==> src/rtl/vt512_result_reader_pkg.sv <==
// Shared addresses, STATUS layout and result-entry type for the VT512 result reader.
package vt512_pkg;

    localparam logic [31:0] VT512_ADDR_RESULT = 32'h414E_5200;
    localparam logic [31:0] VT512_ADDR_STATUS = 32'h414E_5300;

    localparam int ST_EMPTY     = 0;
    localparam int ST_UNDERFLOW = 1;
    localparam int ST_LAST_SEEN = 2;
    localparam int ST_FULL      = 3;
    localparam int ST_COUNT_LSB = 8;
    localparam int ST_LASTS_LSB = 16;

    typedef struct packed {
        logic        last;
        logic [31:0] data;
    } result_t;

    function automatic logic [31:0] status_word(input logic empty, input logic underflow,
                                                input logic last_seen, input logic full,
                                                input logic [7:0] count, input logic [7:0] lasts);
        logic [31:0] w;
        w = '0;
        w[ST_EMPTY]                   = empty;
        w[ST_UNDERFLOW]               = underflow;
        w[ST_LAST_SEEN]               = last_seen;
        w[ST_FULL]                    = full;
        w[ST_COUNT_LSB +: 8]          = count;
        w[ST_LASTS_LSB +: 8]          = lasts;
        return w;
    endfunction

endpackage

==> src/rtl/vt512_result_reader_if.sv <==
// Wishbone slave bus plus the core-side result stream and interrupt line.
interface vt512_result_reader_if #(parameter int DATA_WIDTH = 32);

    logic                  wbs_stb_i;
    logic                  wbs_cyc_i;
    logic                  wbs_we_i;
    logic [3:0]            wbs_sel_i;
    logic [31:0]           wbs_adr_i;
    logic [31:0]           wbs_dat_i;
    logic                  wbs_ack_o;
    logic [31:0]           wbs_dat_o;
    logic                  res_valid_i;
    logic [DATA_WIDTH-1:0] res_data_i;
    logic                  res_last_i;
    logic                  res_ready_o;
    logic                  irq_o;

    modport master (
        output wbs_stb_i, wbs_cyc_i, wbs_we_i, wbs_sel_i, wbs_adr_i, wbs_dat_i,
        output res_valid_i, res_data_i, res_last_i,
        input  wbs_ack_o, wbs_dat_o, res_ready_o, irq_o
    );

    modport slave (
        input  wbs_stb_i, wbs_cyc_i, wbs_we_i, wbs_sel_i, wbs_adr_i, wbs_dat_i,
        input  res_valid_i, res_data_i, res_last_i,
        output wbs_ack_o, wbs_dat_o, res_ready_o, irq_o
    );

endinterface

==> src/rtl/vt512_result_reader_fifo.sv <==
// Synchronous FIFO with flush; head is the oldest entry, count_next is exposed for lookahead logic.
module vt512_sync_fifo #(
    parameter int WIDTH = 33,
    parameter int DEPTH = 16,
    localparam int AW   = $clog2(DEPTH)
) (
    input  logic             clk,
    input  logic             rst_n,
    input  logic             push,
    input  logic             pop,
    input  logic             flush,
    input  logic [WIDTH-1:0] wdata,
    output logic [WIDTH-1:0] head,
    output logic [AW:0]      count,
    output logic [AW:0]      count_next,
    output logic             full,
    output logic             empty
);

    logic [WIDTH-1:0] mem [DEPTH];
    logic [AW-1:0]    wr_ptr;
    logic [AW-1:0]    rd_ptr;
    logic             do_push;
    logic             do_pop;

    assign full    = (count == (AW+1)'(DEPTH));
    assign empty   = (count == '0);
    assign do_push = push && !full;
    assign do_pop  = pop && !empty;
    assign head    = mem[rd_ptr];

    // flush overrides any push/pop landing on the same edge
    always_comb begin
        count_next = count;
        if (flush)
            count_next = '0;
        else
            count_next = count + (AW+1)'(do_push) - (AW+1)'(do_pop);
    end

    always_ff @(posedge clk) begin
        if (!rst_n) begin
            wr_ptr <= '0;
            rd_ptr <= '0;
            count  <= '0;
        end else if (flush) begin
            wr_ptr <= '0;
            rd_ptr <= '0;
            count  <= '0;
        end else begin
            if (do_push) wr_ptr <= wr_ptr + 1'b1;
            if (do_pop)  rd_ptr <= rd_ptr + 1'b1;
            count <= count_next;
        end
    end

    always_ff @(posedge clk) begin
        if (do_push && !flush)
            mem[wr_ptr] <= wdata;
    end

endmodule

==> src/rtl/vt512_result_reader.sv <==
// Wishbone read-side responder: queues core result words and serves RESULT/STATUS to the host.
module vt512_result_reader
    import vt512_pkg::*;
#(
    parameter int DATA_WIDTH    = 32,
    parameter int FIFO_DEPTH    = 16,
    parameter int FIFO_AW       = 4,
    parameter int IRQ_THRESHOLD = 8
) (
    input  logic                  wb_clk_i,
    input  logic                  wb_rst_i,
    vt512_result_reader_if.slave  bus
);

    result_t            head;
    logic [FIFO_AW:0]   count;
    logic [FIFO_AW:0]   count_next;
    logic               full;
    logic               empty;
    logic [FIFO_AW:0]   lasts;
    logic [FIFO_AW:0]   lasts_next;
    logic               underflow, underflow_next;
    logic               last_seen, last_seen_next;
    logic               req, rd_result, rd_status, wr_status;
    logic               push, pop, flush;
    logic [31:0]        rdata;
    logic               unused_bits;

    assign unused_bits = ^{bus.wbs_sel_i[3:1], bus.wbs_dat_i[31:4], bus.wbs_dat_i[0]};

    assign req       = bus.wbs_cyc_i && bus.wbs_stb_i && !bus.wbs_ack_o;
    assign rd_result = req && !bus.wbs_we_i && (bus.wbs_adr_i == VT512_ADDR_RESULT);
    assign rd_status = req && !bus.wbs_we_i && (bus.wbs_adr_i == VT512_ADDR_STATUS);
    assign wr_status = req &&  bus.wbs_we_i && (bus.wbs_adr_i == VT512_ADDR_STATUS)
                           && bus.wbs_sel_i[0];

    // ready is held low during reset so the core never pushes into a state being cleared
    assign bus.res_ready_o = wb_rst_i && !full;
    assign push  = bus.res_valid_i && bus.res_ready_o;
    assign pop   = rd_result && !empty;
    assign flush = wr_status && bus.wbs_dat_i[3];

    vt512_sync_fifo #(
        .WIDTH ($bits(result_t)),
        .DEPTH (FIFO_DEPTH)
    ) u_fifo (
        .clk        (wb_clk_i),
        .rst_n      (wb_rst_i),
        .push       (push),
        .pop        (pop),
        .flush      (flush),
        .wdata      ({bus.res_last_i, bus.res_data_i}),
        .head       (head),
        .count      (count),
        .count_next (count_next),
        .full       (full),
        .empty      (empty)
    );

    always_comb begin
        lasts_next = lasts;
        if (flush)
            lasts_next = '0;
        else if ((push && bus.res_last_i) && !(pop && head.last))
            lasts_next = lasts + 1'b1;
        else if (!(push && bus.res_last_i) && (pop && head.last))
            lasts_next = lasts - 1'b1;
    end

    // a clear in the same request always beats a set
    always_comb begin
        underflow_next = underflow;
        last_seen_next = last_seen;
        if (rd_result && empty)   underflow_next = 1'b1;
        if (pop && head.last)     last_seen_next = 1'b1;
        if (wr_status && bus.wbs_dat_i[1]) underflow_next = 1'b0;
        if (wr_status && bus.wbs_dat_i[2]) last_seen_next = 1'b0;
    end

    always_comb begin
        rdata = '0;
        if (rd_result && !empty)
            rdata = head.data;
        else if (rd_status)
            rdata = status_word(empty, underflow, last_seen, full, 8'(count), 8'(lasts));
    end

    always_ff @(posedge wb_clk_i) begin
        if (!wb_rst_i) begin
            bus.wbs_ack_o <= 1'b0;
            bus.wbs_dat_o <= '0;
            bus.irq_o     <= 1'b0;
            lasts         <= '0;
            underflow     <= 1'b0;
            last_seen     <= 1'b0;
        end else begin
            bus.wbs_ack_o <= req;
            bus.wbs_dat_o <= rdata;
            bus.irq_o     <= ($unsigned(32'(count_next)) >= $unsigned(IRQ_THRESHOLD))
                             || (lasts_next != '0);
            lasts         <= lasts_next;
            underflow     <= underflow_next;
            last_seen     <= last_seen_next;
        end
    end

endmodule

==> src/flat_wrapper.sv <==
// flat-port wrapper written by rule: the top's interface ports become plain ports
module vt512_result_reader_flat import vt512_pkg::*;
#(
    parameter int DATA_WIDTH    = 32,
    parameter int FIFO_DEPTH    = 16,
    parameter int FIFO_AW       = 4,
    parameter int IRQ_THRESHOLD = 8
)
  (wb_clk_i, wb_rst_i, bus_wbs_stb_i, bus_wbs_cyc_i, bus_wbs_we_i, bus_wbs_sel_i, bus_wbs_adr_i, bus_wbs_dat_i, bus_res_valid_i, bus_res_data_i, bus_res_last_i, bus_wbs_ack_o, bus_wbs_dat_o, bus_res_ready_o, bus_irq_o);
  vt512_result_reader_if #(.DATA_WIDTH(DATA_WIDTH)) bus_i ();
  input  logic wb_clk_i;
  input  logic wb_rst_i;
  input wire logic [$bits(bus_i.wbs_stb_i)-1:0] bus_wbs_stb_i;
  input wire logic [$bits(bus_i.wbs_cyc_i)-1:0] bus_wbs_cyc_i;
  input wire logic [$bits(bus_i.wbs_we_i)-1:0] bus_wbs_we_i;
  input wire logic [$bits(bus_i.wbs_sel_i)-1:0] bus_wbs_sel_i;
  input wire logic [$bits(bus_i.wbs_adr_i)-1:0] bus_wbs_adr_i;
  input wire logic [$bits(bus_i.wbs_dat_i)-1:0] bus_wbs_dat_i;
  input wire logic [$bits(bus_i.res_valid_i)-1:0] bus_res_valid_i;
  input wire logic [$bits(bus_i.res_data_i)-1:0] bus_res_data_i;
  input wire logic [$bits(bus_i.res_last_i)-1:0] bus_res_last_i;
  output wire logic [$bits(bus_i.wbs_ack_o)-1:0] bus_wbs_ack_o;
  output wire logic [$bits(bus_i.wbs_dat_o)-1:0] bus_wbs_dat_o;
  output wire logic [$bits(bus_i.res_ready_o)-1:0] bus_res_ready_o;
  output wire logic [$bits(bus_i.irq_o)-1:0] bus_irq_o;
  assign bus_i.wbs_stb_i = bus_wbs_stb_i;
  assign bus_i.wbs_cyc_i = bus_wbs_cyc_i;
  assign bus_i.wbs_we_i = bus_wbs_we_i;
  assign bus_i.wbs_sel_i = bus_wbs_sel_i;
  assign bus_i.wbs_adr_i = bus_wbs_adr_i;
  assign bus_i.wbs_dat_i = bus_wbs_dat_i;
  assign bus_i.res_valid_i = bus_res_valid_i;
  assign bus_i.res_data_i = bus_res_data_i;
  assign bus_i.res_last_i = bus_res_last_i;
  assign bus_wbs_ack_o = bus_i.wbs_ack_o;
  assign bus_wbs_dat_o = bus_i.wbs_dat_o;
  assign bus_res_ready_o = bus_i.res_ready_o;
  assign bus_irq_o = bus_i.irq_o;
  vt512_result_reader #(.DATA_WIDTH(DATA_WIDTH), .FIFO_DEPTH(FIFO_DEPTH), .FIFO_AW(FIFO_AW), .IRQ_THRESHOLD(IRQ_THRESHOLD)) u_core (.wb_clk_i(wb_clk_i), .wb_rst_i(wb_rst_i), .bus(bus_i));
endmodule
==> config.mk <==
export PLATFORM = ihp-sg13g2
export DESIGN_NAME = vt512_result_reader_flat
export DESIGN_NICKNAME = d
export VERILOG_FILES = /design/src/rtl/vt512_result_reader_pkg.sv /design/src/rtl/vt512_result_reader_if.sv /design/src/rtl/vt512_result_reader_fifo.sv /design/src/rtl/vt512_result_reader.sv /design/src/flat_wrapper.sv
export SDC_FILE = /design/constraint.sdc
export NUM_CORES = 1
export LEC_CHECK = 0
export ABC_AREA = 1
export BUFFER_PORTS_ARGS = -buffer_cell sg13g2_buf_1
export CAP_MARGIN = 30
export CORE_UTILIZATION = 50
export DETAILED_ROUTE_END_ITERATION = 7
export GPL_ROUTABILITY_DRIVEN = 0
export PLACE_DENSITY = 0.7
export SLEW_MARGIN = 5
export SYNTH_ARGS = -nofsm -noshare
export SYNTH_HDL_FRONTEND = slang
export SYNTH_SLANG_ARGS = --single-unit
==> constraint.sdc <==
create_clock -name wb_clk_i -period 2.4 [get_ports wb_clk_i]
set_input_delay 0.72 -clock wb_clk_i [delete_from_list [all_inputs] [get_ports wb_clk_i]]
set_output_delay 0.72 -clock wb_clk_i [all_outputs]
set_load 0.01 [all_outputs]
---- After elaboration in Yosys (flattened, before gate mapping) ----
Memories as Yosys holds them, arrays and structs flattened. A register that Yosys moved wholly into a read port is not among the register bits.
Cells that the tools add are included.
operators by class
  add/subtract/negate cells ............... 6
  magnitude comparators ................... 1
  eq/ne operators ......................... 3
  multiplexer cells ....................... 10
  bitwise logic cells ..................... 1
  reduce and logical (&&, ||, !) cells .... 35
operators by type and width
  cell                                                   number
  equality test 32 x 31 -> 1 bit, second input constant  2
  2-to-1 mux 32 bit                                      1
  logical AND 1 bit                                      22
  2-to-1 mux 21 bit                                      1
  2-to-1 mux 5 bit                                       4
  adder 4 x 1 -> 4 bit, second input constant            2
  2-to-1 mux 4 bit                                       2
  logical NOT 1 bit                                      7
  OR reduction 2 bit                                     3
  adder 5 x 1 -> 5 bit                                   1
  adder 5 x 1 -> 5 bit, second input constant            1
  equality test 5 bit, second input constant             1
  >= comparator 5 x 4 -> 1 bit, second input constant    1
  logical NOT 5 bit                                      1
  nonzero test 5 bit                                     1
  subtractor 5 x 1 -> 5 bit                              1
  subtractor 5 x 1 -> 5 bit, second input constant       1
  2-to-1 mux 1 bit                                       2
  logical OR 1 bit                                       1
  inverter 1 bit                                         1
storage, ports and cells
  register bits ........................... 54
  bits in writable memories ............... 528
  input port bits ......................... 107
  output and inout bits ................... 35
  word-level logic and storage cells ...... 66
  memories kept ........................... 1
memory list
  memory             words  width  read ports  clocked after memory_dff  wr ports  RTL line                        source
  u_core.u_fifo.mem  16     33     1           1                         1         vt512_result_reader_fifo.sv:20  logic [WIDTH-1:0] mem [DEPTH];

---- Depth between registers and ports, before layout ----
Gate-level depths: netlist (run 1).
  depth in word-level cells ............... 12
  mapped depth ............................ 19
  depth with buffers taken out ............ 18

---- Cells and area by module ----
From an unflattened synthesis (run 1), not the netlist that was laid out.
unflattened totals
  cell total of the unflattened synthesis .. 3291
  area total of the unflattened synthesis .. 51758.9 sq um
by module, submodules not included
  module               instances  cells an instance  area each (sq um)  seq. area each (sq um)
  vt512_sync_fifo      1          3046               48088.5            26698.9
  vt512_result_reader  1          245                3670.4             2008.5

---- Least setup slack after synthesis (run 1) ----
OpenSTA, ideal clock, no wires.
  path kind ............................... input-to-reg
  start point ............................. in bus_wbs_stb_i
  end point ............................... reg u_core.bus.irq_o (netlist name)
  setup time .............................. 0.118 ns
  arrival time ............................ 1.998 ns
  required time ........................... 2.282 ns
  setup slack ............................. 0.284 ns
  stages on the path ...................... 15
  buffers on the path ..................... 2
  cell sequence ........................... nand2_2 nor2_2 nand4_1 nor3_2 buf_8 nand3_1 buf_8 nor3_2 nand3_1 nand2_2 nand2_2 nand3_1 nand3_1 nor2_2 nor2b_2
on the way
  cells in the longest elaborated chain, start to end .. 12
  elaborated cells between the ends (all ways) .. 22
  classes of those cells .................. 1 x add/sub; 1 x order compare; 4 x mux; 16 x reduce/logical
RTL lines
  element                                                            RTL line                    source
  from (decl)                                                        flat_wrapper.sv:13          input wire logic [$bits(bus_i.wbs_stb_i)-1:0] bus_wbs_stb_i;
  logical AND 1 bit (*) (2 in a row)                                 vt512_result_reader.sv:31   assign req = bus.wbs_cyc_i && bus.wbs_stb_i && !bus.wbs_ack_o;
  branches (longest 9 deep; another with subtractor 5 x 1 -> 5 bit)  -
  logical OR 1 bit (*)                                               vt512_result_reader.sv:100  || (lasts_next != '0);
Every way passes the cells marked *.
A chain may end at the register's enable or synchronous reset.

==> results of run 1 <==
worst register-to-register path, stage by stage (launching register included):
cell	delay, ps
dfrbpq_1	210
buf_1	210
buf_1	190
buf_1	220
buf_1	230
buf_1	200
buf_1	200
a21oi_1	110
o21ai_1	50
a21oi_1	90
a21oi_1	80
nand2_1	60
o21ai_1	50
nor2_1	50
final cells by class:
class,instances,area (um2),area share [%]
Tie cell,586,4250,6.84
Sequential cell,586,28700,46.2
Clock buffer,98,4450,7.15
Inverter,275,1500,2.42
Multi-Input combinational cell,2103,18100,29.1
Timing Repair Buffer,537,5140,8.27
power groups by stage:
stage / registers [mW] / clock network (mW) / logic [mW]
6_report: 13.9 / 8.88 / 0.876
2_1_floorplan: 14.0 / 0 / 0.652
4_1_cts: 13.9 / 8.94 / 0.856
3_3_place_gp: 14.0 / 0 / 0.824
5_1_grt: 14.0 / 9.30 / 0.996
3_5_place_dp: 14.0 / 0 / 0.850
cell usage in the layout (no fill, tap or decap), types with 3 or more instances in the layout:
cell	synthesis	routed
nand3_1	274	274
inv_1	272	272
nor3_1	13	13
nor3_2	7	7
tiehi	1	586
o21ai_1	715	715
buf_8	17	50
inv_2	3	3
a22oi_1	5	5
buf_4	35	33
dfrbpq_1	586	586
buf_2	75	59
buf_1	153	393
nand2_2	28	28
nor2_2	20	20
nand2_1	594	594
nand4_1	5	5
nand2b_1	91	91
nor2_1	60	60
nor2b_1	7	7
buf_16	0	100
a21oi_1	271	271
through the flow:
stage | power [mW] | cells | area, um2 | setup slack, ps
2_1_floorplan | 14.6 | 3830 | 55300 | 284
3_3_place_gp | 14.9 | 4087 | 57700 | 36.3
3_5_place_dp | 14.9 | 4087 | 57700 | 5.27
4_1_cts | 23.7 | 4185 | 62100 | 317
5_1_grt | 24.3 | 4185 | 62100 | 106
6_report | 23.7 | 4185 | 62100 | 321
kinds of logic (layout without fill, tap and decap cells):
logic type	count (synthesis)	in the layout	share of synthesized area (%)
simple gates	1106	1106	17.7
flops	586	586	56.3
other cells	1	586	0.0142
compound gates	994	994	17.7
buf+inv	555	910	8.24
xor+xnor	3	3	0.0854
path summary, 6_finish.rpt:
path	end	slack, ps	depth (start not counted)
worst min register to register	u_core.u_fifo.mem[0][26]	280	2
worst max-delay path	u_core.bus.wbs_dat_o[14]	320	13
worst min-delay path	u_core.u_fifo.mem[0][26]	280	2
worst max register to register	u_core.bus.wbs_dat_o[14]	320	13
routing by layer:
layer,vias up,GRT usage (%),wire length [um]
Metal1,12500,-,-
Metal2,10400,25.8,53900
Metal3,442,16.0,42300
Metal4,0,0.212,2860
Metal5,-,0,0
registers in the layout, indices dropped and copies added (netlist names), named ones only:
register,cells
u_core.bus.irq_o,1
u_core.underflow,1
u_core.u_fifo.wr_ptr,4
u_core.lasts,5
u_core.u_fifo.rd_ptr,4
u_core.bus.wbs_dat_o,32
u_core.u_fifo.count,5
u_core.last_seen,1
u_core.u_fifo.mem,528
u_core.bus.wbs_ack_o,1
synth_stat cells, types with 5 or more instances:
master / count / area share [%]
nor2_1: 60 / 0.85
a22oi_1: 5 / 0.11
buf_2: 75 / 1.3
buf_8: 17 / 0.79
nand2b_1: 91 / 1.6
buf_1: 153 / 2.2
dfrbpq_1: 586 / 56
nor2b_1: 7 / 0.12
nor3_2: 7 / 0.22
nand4_1: 5 / 0.11
nand2_1: 594 / 8.5
nand2_2: 28 / 0.60
nor2_2: 20 / 0.43
a21oi_1: 271 / 4.8
nor3_1: 13 / 0.23
buf_4: 35 / 1.0
o21ai_1: 715 / 13
nand3_1: 274 / 4.9
inv_1: 272 / 2.9
==> flow_results.xml, run 1 <==
<?xml version="1.0" encoding="UTF-8"?>
<metrics>
  <group name="finish">
    <metric name="nets" unit="">4287</metric>
    <metric name="syn_to_final_growth" unit="%">21.8</metric>
    <metric name="num-fill-cells" unit="">5269</metric>
    <metric name="insertedDiodeCount" unit="">0</metric>
    <metric name="finish.utilization" unit="%">61.4</metric>
    <metric name="drive_gt1_share" unit="%">7.24</metric>
  </group>
  <group name="sta">
    <metric name="final_period_minus_worst_setup_slack" unit="ps">2080</metric>
    <metric name="clock_skew" unit="ps">15.1</metric>
    <metric name="pins_over_their_fanout_limit" unit="">1</metric>
    <metric name="slew_viol_final" unit="">0</metric>
    <metric name="maxSlewHeadroom" unit="%">84.8</metric>
    <metric name="worst-slew-pin-transition" unit="ps">380</metric>
    <metric name="fin_setup_tns" unit="ps">0</metric>
    <metric name="finalSetupViolations" unit="">0</metric>
    <metric name="whs" unit="ps">282</metric>
    <metric name="setup_repair_after_global_routing_missed_its_margin" unit="">no</metric>
    <metric name="max_freq" unit="GHz">0.481</metric>
    <metric name="finalHoldViolCount" unit="">0</metric>
    <metric name="finalCritPeriodShare" unit="%">86.6</metric>
  </group>
  <group name="critical_path">
    <metric name="critPathRequiredTime" unit="ps">2610</metric>
    <metric name="cp_top_family" unit="">buffers and inverters</metric>
    <metric name="number_of_buffers_and_inverters_on_the_critical_path" unit="">6</metric>
    <metric name="timing.critical_path.slowest_cell_delay" unit="ps">230</metric>
    <metric name="path_common_cell" unit="">buf_1</metric>
    <metric name="category_of_the_critical_setup_timing_path" unit="">reg -&gt; reg</metric>
    <metric name="critical-path-slowest-cell" unit="">buf_1</metric>
    <metric name="worst-endpoint-arrival" unit="ps">2290</metric>
    <metric name="timing.critical_path.to_type" unit="">flop</metric>
    <metric name="path_cells" unit="">buf_1 &gt; buf_1 &gt; buf_1 &gt; buf_1 &gt; buf_1 &gt; buf_1 &gt; a21oi_1 &gt; o21ai_1 &gt; a21oi_1 &gt; a21oi_1 &gt; nand2_1 &gt; o21ai_1 &gt; nor2_1</metric>
    <metric name="crit_path_max_fanout" unit="">8</metric>
    <metric name="critPathLaunchType" unit="">flop</metric>
  </group>
  <group name="detailed_routing">
    <metric name="routed_via_density" unit="">5.56</metric>
    <metric name="routed_wire_length_per_instance" unit="um">23.7</metric>
    <metric name="routed-via-count" unit="">23300</metric>
    <metric name="drt-pass1-iter-count" unit="">5</metric>
    <metric name="ant_nets" unit="">0</metric>
    <metric name="finalWirelength" unit="um">99100</metric>
    <metric name="number_of_drc_markers_in_iteration_0" unit="">999</metric>
    <metric name="route.detailed.drc" unit="">0</metric>
  </group>
  <group name="logic_synthesis">
    <metric name="synth_flop_cell" unit="">dfrbpq_1</metric>
    <metric name="number_of_warnings_issued_by_yosys" unit="">1</metric>
    <metric name="netlist_instances" unit="">3245</metric>
    <metric name="synth.cell_area" unit="um2">51000</metric>
    <metric name="synth_sequential_area_ratio" unit="%">56.3</metric>
    <metric name="synthesis.area_per_instance" unit="um2">15.7</metric>
    <metric name="yosys.cell_types.count" unit="">30</metric>
    <metric name="synth_seq_cells" unit="">586</metric>
  </group>
  <group name="power">
    <metric name="switching_share" unit="%">15.4</metric>
    <metric name="power.net_switching" unit="mW">3.65</metric>
    <metric name="power.share.combinational" unit="%">3.7</metric>
    <metric name="vdd.ir_drop.worst" unit="mV">12.1</metric>
    <metric name="cellInternalPower" unit="mW">20.0</metric>
    <metric name="pwr_density_cell" unit="nW/um2">381</metric>
    <metric name="p_leak" unit="nW">2780</metric>
    <metric name="pwr-share-clk" unit="%">37.5</metric>
    <metric name="sequentialPowerShare" unit="%">58.8</metric>
  </group>
  <group name="job">
    <metric name="maxCapViolCount" unit="">0</metric>
  </group>
  <group name="cts">
    <metric name="cts_hold_buf" unit="">0</metric>
    <metric name="cts_resized" unit="">0</metric>
    <metric name="ctsRootBufferMaster" unit="">buf_16</metric>
    <metric name="max-clock-path-buffers" unit="">3</metric>
    <metric name="cts_buffers" unit="">91</metric>
    <metric name="cts.htree.levels" unit="">4</metric>
    <metric name="clk_transition_reported_paths" unit="ps">20</metric>
    <metric name="tritoncts" unit="">built</metric>
    <metric name="worstSkewPairLatency" unit="ps">340</metric>
    <metric name="clock_sink_count" unit="">586</metric>
    <metric name="cts_setup_buffers" unit="">0</metric>
  </group>
  <group name="die">
    <metric name="die_area" unit="um2">126000</metric>
    <metric name="ios" unit="">142</metric>
    <metric name="floorplan.core_area" unit="um2">101000</metric>
    <metric name="floorplan.tapcells" unit="">0</metric>
    <metric name="floorplan.rows" unit="">84</metric>
    <metric name="dieWidth" unit="um">354</metric>
    <metric name="initial_utilization" unit="%">50.4</metric>
    <metric name="die_h" unit="um">354</metric>
  </group>
  <group name="global_routing">
    <metric name="grtUsageTotal" unit="%">10.3</metric>
    <metric name="gr-total-overflow" unit="">0</metric>
    <metric name="grt_pass1_wl" unit="um">155000</metric>
    <metric name="antenna_found_initial" unit="">0</metric>
    <metric name="grt_pass1_vias" unit="">23300</metric>
    <metric name="grt_max_degree" unit="">17</metric>
  </group>
  <group name="min_path">
    <metric name="holdCritStartpoint" unit="">u_core.u_fifo.mem[0][26]</metric>
    <metric name="hp-class" unit="">reg -&gt; reg</metric>
  </group>
  <group name="status">
    <metric name="failed_checks" unit="">fanout limit</metric>
    <metric name="status" unit="">complete, but fails checks</metric>
  </group>
  <group name="placement">
    <metric name="detailedPlacementHpwl" unit="um">75200</metric>
    <metric name="numPortBuffers" unit="">109</metric>
  </group>
</metrics>
No activity file was read; power rests on OpenSTA's default activity.
==> run 2: changes to the inputs <==
- CTS_BUF_LIST: not set -> sg13g2_buf_4 sg13g2_buf_8 sg13g2_buf_16
- CTS_CLUSTER_SIZE: not set -> 6
==> run 2 against run 1 <==
  * The flow still finishes with violations (fanout limit)
  * Register-to-register slack about the same
  * Clock power increased by 25%
  * Power is 9.3% higher
  * First-iteration DRC count increased by 0.70%
  * Critical path depth unchanged
  * Sequential power barely moved
  * Routed wire length is 1.1% higher
  * Cell count grew 0.76%
  * Largest power group unchanged
  * Highest routed layer is now Metal5
==> flow_results.xml, run 2 (same netlist as run 1, synthesis figures left out) <==
<?xml version="1.0" encoding="UTF-8"?>
<metrics>
  <group name="detailed_routing">
    <metric name="number_of_drc_markers_in_iteration_0" unit="">1006</metric>
    <metric name="metal4WireLength" unit="um">3440</metric>
    <metric name="routed-wl-metal3" unit="um">42400</metric>
    <metric name="drt-pass1-iter-count" unit="">5</metric>
    <metric name="highest-signal-layer" unit="">Metal5</metric>
    <metric name="ant_nets" unit="">0</metric>
    <metric name="route.detailed.drc" unit="">0</metric>
    <metric name="routed-via-count" unit="">23500</metric>
    <metric name="finalWirelength" unit="um">100000</metric>
    <metric name="routed_via_density" unit="">5.58</metric>
    <metric name="wirelength_metal2" unit="um">54400</metric>
    <metric name="routed_wire_length_per_instance" unit="um">23.8</metric>
  </group>
  <group name="global_routing">
    <metric name="grtUsageTotal" unit="%">10.4</metric>
    <metric name="gr-total-overflow" unit="">0</metric>
    <metric name="antenna_found_initial" unit="">0</metric>
    <metric name="grt_pass1_vias" unit="">23500</metric>
    <metric name="grt_pass1_wl" unit="um">157000</metric>
    <metric name="grt_max_degree" unit="">17</metric>
  </group>
  <group name="sta">
    <metric name="finalHoldViolCount" unit="">0</metric>
    <metric name="worst_slack" unit="ps">324</metric>
    <metric name="setup_repair_after_global_routing_missed_its_margin" unit="">no</metric>
    <metric name="pins_over_their_fanout_limit" unit="">1</metric>
    <metric name="max_freq" unit="GHz">0.482</metric>
    <metric name="finalCritPeriodShare" unit="%">86.5</metric>
    <metric name="maxSlewHeadroom" unit="%">84.8</metric>
    <metric name="fin_setup_tns" unit="ps">0</metric>
    <metric name="worst-slew-pin-transition" unit="ps">382</metric>
    <metric name="slew_viol_final" unit="">0</metric>
    <metric name="clock_skew" unit="ps">20.9</metric>
    <metric name="finalSetupViolations" unit="">0</metric>
    <metric name="final_period_minus_worst_setup_slack" unit="ps">2080</metric>
  </group>
  <group name="placement">
    <metric name="dp_area" unit="um2">57700</metric>
    <metric name="numPlacedInstances" unit="">4087</metric>
    <metric name="numPortBuffers" unit="">109</metric>
    <metric name="worst_slack_at_placement" unit="ps">5.27</metric>
    <metric name="detailedPlacementHpwl" unit="um">75200</metric>
  </group>
  <group name="die">
    <metric name="floorplan.rows" unit="">84</metric>
    <metric name="die_h" unit="um">354</metric>
    <metric name="die_area" unit="um2">126000</metric>
    <metric name="initial_utilization" unit="%">50.4</metric>
    <metric name="floorplan.tapcells" unit="">0</metric>
    <metric name="dieWidth" unit="um">354</metric>
    <metric name="ios" unit="">142</metric>
    <metric name="floorplan.core_area" unit="um2">101000</metric>
  </group>
  <group name="min_path">
    <metric name="hold-path-cell-count" unit="">2</metric>
    <metric name="holdCritStartpoint" unit="">u_core.u_fifo.mem[0][26]</metric>
    <metric name="min_to" unit="">u_core.u_fifo.mem[0][26]</metric>
    <metric name="hp-class" unit="">reg -&gt; reg</metric>
  </group>
  <group name="cts">
    <metric name="cts_setup_buffers" unit="">0</metric>
    <metric name="ctsRootBufferMaster" unit="">buf_16</metric>
    <metric name="tritoncts" unit="">built</metric>
    <metric name="clk_transition_reported_paths" unit="ps">20</metric>
    <metric name="cts.htree.levels" unit="">4</metric>
    <metric name="cts_buffers" unit="">115</metric>
    <metric name="max-clock-path-buffers" unit="">3</metric>
    <metric name="cts_hold_buf" unit="">0</metric>
    <metric name="worstSkewPairLatency" unit="ps">350</metric>
    <metric name="cts_resized" unit="">0</metric>
    <metric name="clock_sink_count" unit="">586</metric>
  </group>
  <group name="critical_path">
    <metric name="timing.reg2reg.worst_path_depth" unit="">13</metric>
    <metric name="critical-path-slowest-cell" unit="">dfrbpq_1</metric>
    <metric name="category_of_the_critical_setup_timing_path" unit="">reg -&gt; reg</metric>
    <metric name="critPathLaunchType" unit="">flop</metric>
    <metric name="critPathRequiredTime" unit="ps">2620</metric>
    <metric name="crit_path_max_fanout" unit="">8</metric>
    <metric name="setup.reg_to_reg.worst_slack" unit="ps">320</metric>
    <metric name="worst-endpoint-arrival" unit="ps">2290</metric>
    <metric name="regToRegEndpoint" unit="">u_core.bus.wbs_dat_o[14]</metric>
    <metric name="path_cells" unit="">buf_1 &gt; buf_1 &gt; buf_1 &gt; buf_1 &gt; buf_1 &gt; buf_1 &gt; a21oi_1 &gt; o21ai_1 &gt; a21oi_1 &gt; a21oi_1 &gt; nand2_1 &gt; o21ai_1 &gt; nor2_1</metric>
    <metric name="timing.critical_path.slowest_cell_delay" unit="ps">220</metric>
    <metric name="path_common_cell" unit="">buf_1</metric>
    <metric name="timing.critical_path.to_type" unit="">flop</metric>
  </group>
  <group name="finish">
    <metric name="number_of_flip_flops_in_the_largest_register" unit="">528</metric>
    <metric name="finalNonFillerCells" unit="">4217</metric>
    <metric name="finish.utilization" unit="%">62.8</metric>
    <metric name="layout_commonest_cell" unit="">o21ai_1</metric>
    <metric name="reg_top3" unit="">u_core.u_fifo.mem x528, u_core.bus.wbs_dat_o x32</metric>
    <metric name="regMostFlops" unit="">u_core.u_fifo.mem</metric>
    <metric name="insertedDiodeCount" unit="">0</metric>
    <metric name="drive_gt1_share" unit="%">7.94</metric>
    <metric name="syn_to_final_growth" unit="%">24.6</metric>
    <metric name="final_cell_mix" unit="">o21ai_1 (715), nand2_1 (594), dfrbpq_1 (586), tiehi (586), buf_1 (393)</metric>
    <metric name="nets" unit="">4311</metric>
    <metric name="final_cell_area" unit="um2">63600</metric>
  </group>
  <group name="power">
    <metric name="pwr_density_cell" unit="nW/um2">408</metric>
    <metric name="pwr-share-clk" unit="%">42.8</metric>
    <metric name="sequentialPowerShare" unit="%">53.9</metric>
    <metric name="power.net_switching" unit="mW">4.00</metric>
    <metric name="vdd.ir_drop.worst" unit="mV">13.5</metric>
    <metric name="switching_share" unit="%">15.5</metric>
    <metric name="power.share.combinational" unit="%">3.4</metric>
    <metric name="p_leak" unit="nW">2740</metric>
    <metric name="cellInternalPower" unit="mW">21.9</metric>
  </group>
  <group name="status">
    <metric name="status" unit="">complete, but fails checks</metric>
    <metric name="failed_checks" unit="">fanout limit</metric>
  </group>
  <group name="job">
    <metric name="maxCapViolCount" unit="">0</metric>
  </group>
</metrics>
[run 2: cell types whose count changed in the layout (fill, tap and decap cells not counted), sizes merged]
cell	previous run	this run
buf	635	666
inv	275	276
[run 2: routing by layer]
metal   vias up  global-route usage (%)
Metal1    12500                       -
Metal2    10500                    26.3
Metal3      490                    16.1
Metal4        2                   0.232
Metal5        -                       0
[run 2: layout make-up]
type / instances / area [um2]
flip-flops and latches: 586 / 28700
tie cells: 586 / 4250
clock buffers: 129 / 5850
multi-input cells: 2103 / 18100
fillers: 5134 / 37600
clock inverters: 1 / 7.26
repair buffers: 537 / 5140
inverters: 275 / 1500
[run 2: critical path, delay by kind of cell (launching register included)]
family          cells  cell delay [ps]
compound gates      5              370
buf+inv             6             1240
simple gates        2              110
flops               1              220
[run 2: how the worst max path moves through the flow]
stage / cells after the start / to / slack, ps
6_report: 13 / u_core.bus.wbs_dat_o[14] / 320
5_1_grt: 13 / u_core.bus.wbs_dat_o[14] / 110
4_1_cts: 13 / u_core.bus.wbs_dat_o[14] / 320
3_5_place_dp: 16 / u_core.u_fifo.mem[14][29] / 5
3_3_place_gp: 15 / u_core.bus.irq_o / 40
2_1_floorplan: 15 / u_core.bus.irq_o / 280
[run 2: stage by stage]
stage          hold WS, ps  power [mW]
2_1_floorplan          265        14.6
3_3_place_gp           273        14.9
3_5_place_dp           278        14.9
4_1_cts                285        26.0
5_1_grt                291        26.5
6_report               281        25.9
[run 2: power groups by stage]
stage          combinational (mW)  sequential (mW)  clock (mW)
4_1_cts                     0.859             14.0        11.1
5_1_grt                     0.999             14.0        11.5
3_3_place_gp                0.824             14.0           0
6_report                    0.877             13.9        11.1
2_1_floorplan               0.652             14.0           0
3_5_place_dp                0.850             14.0           0
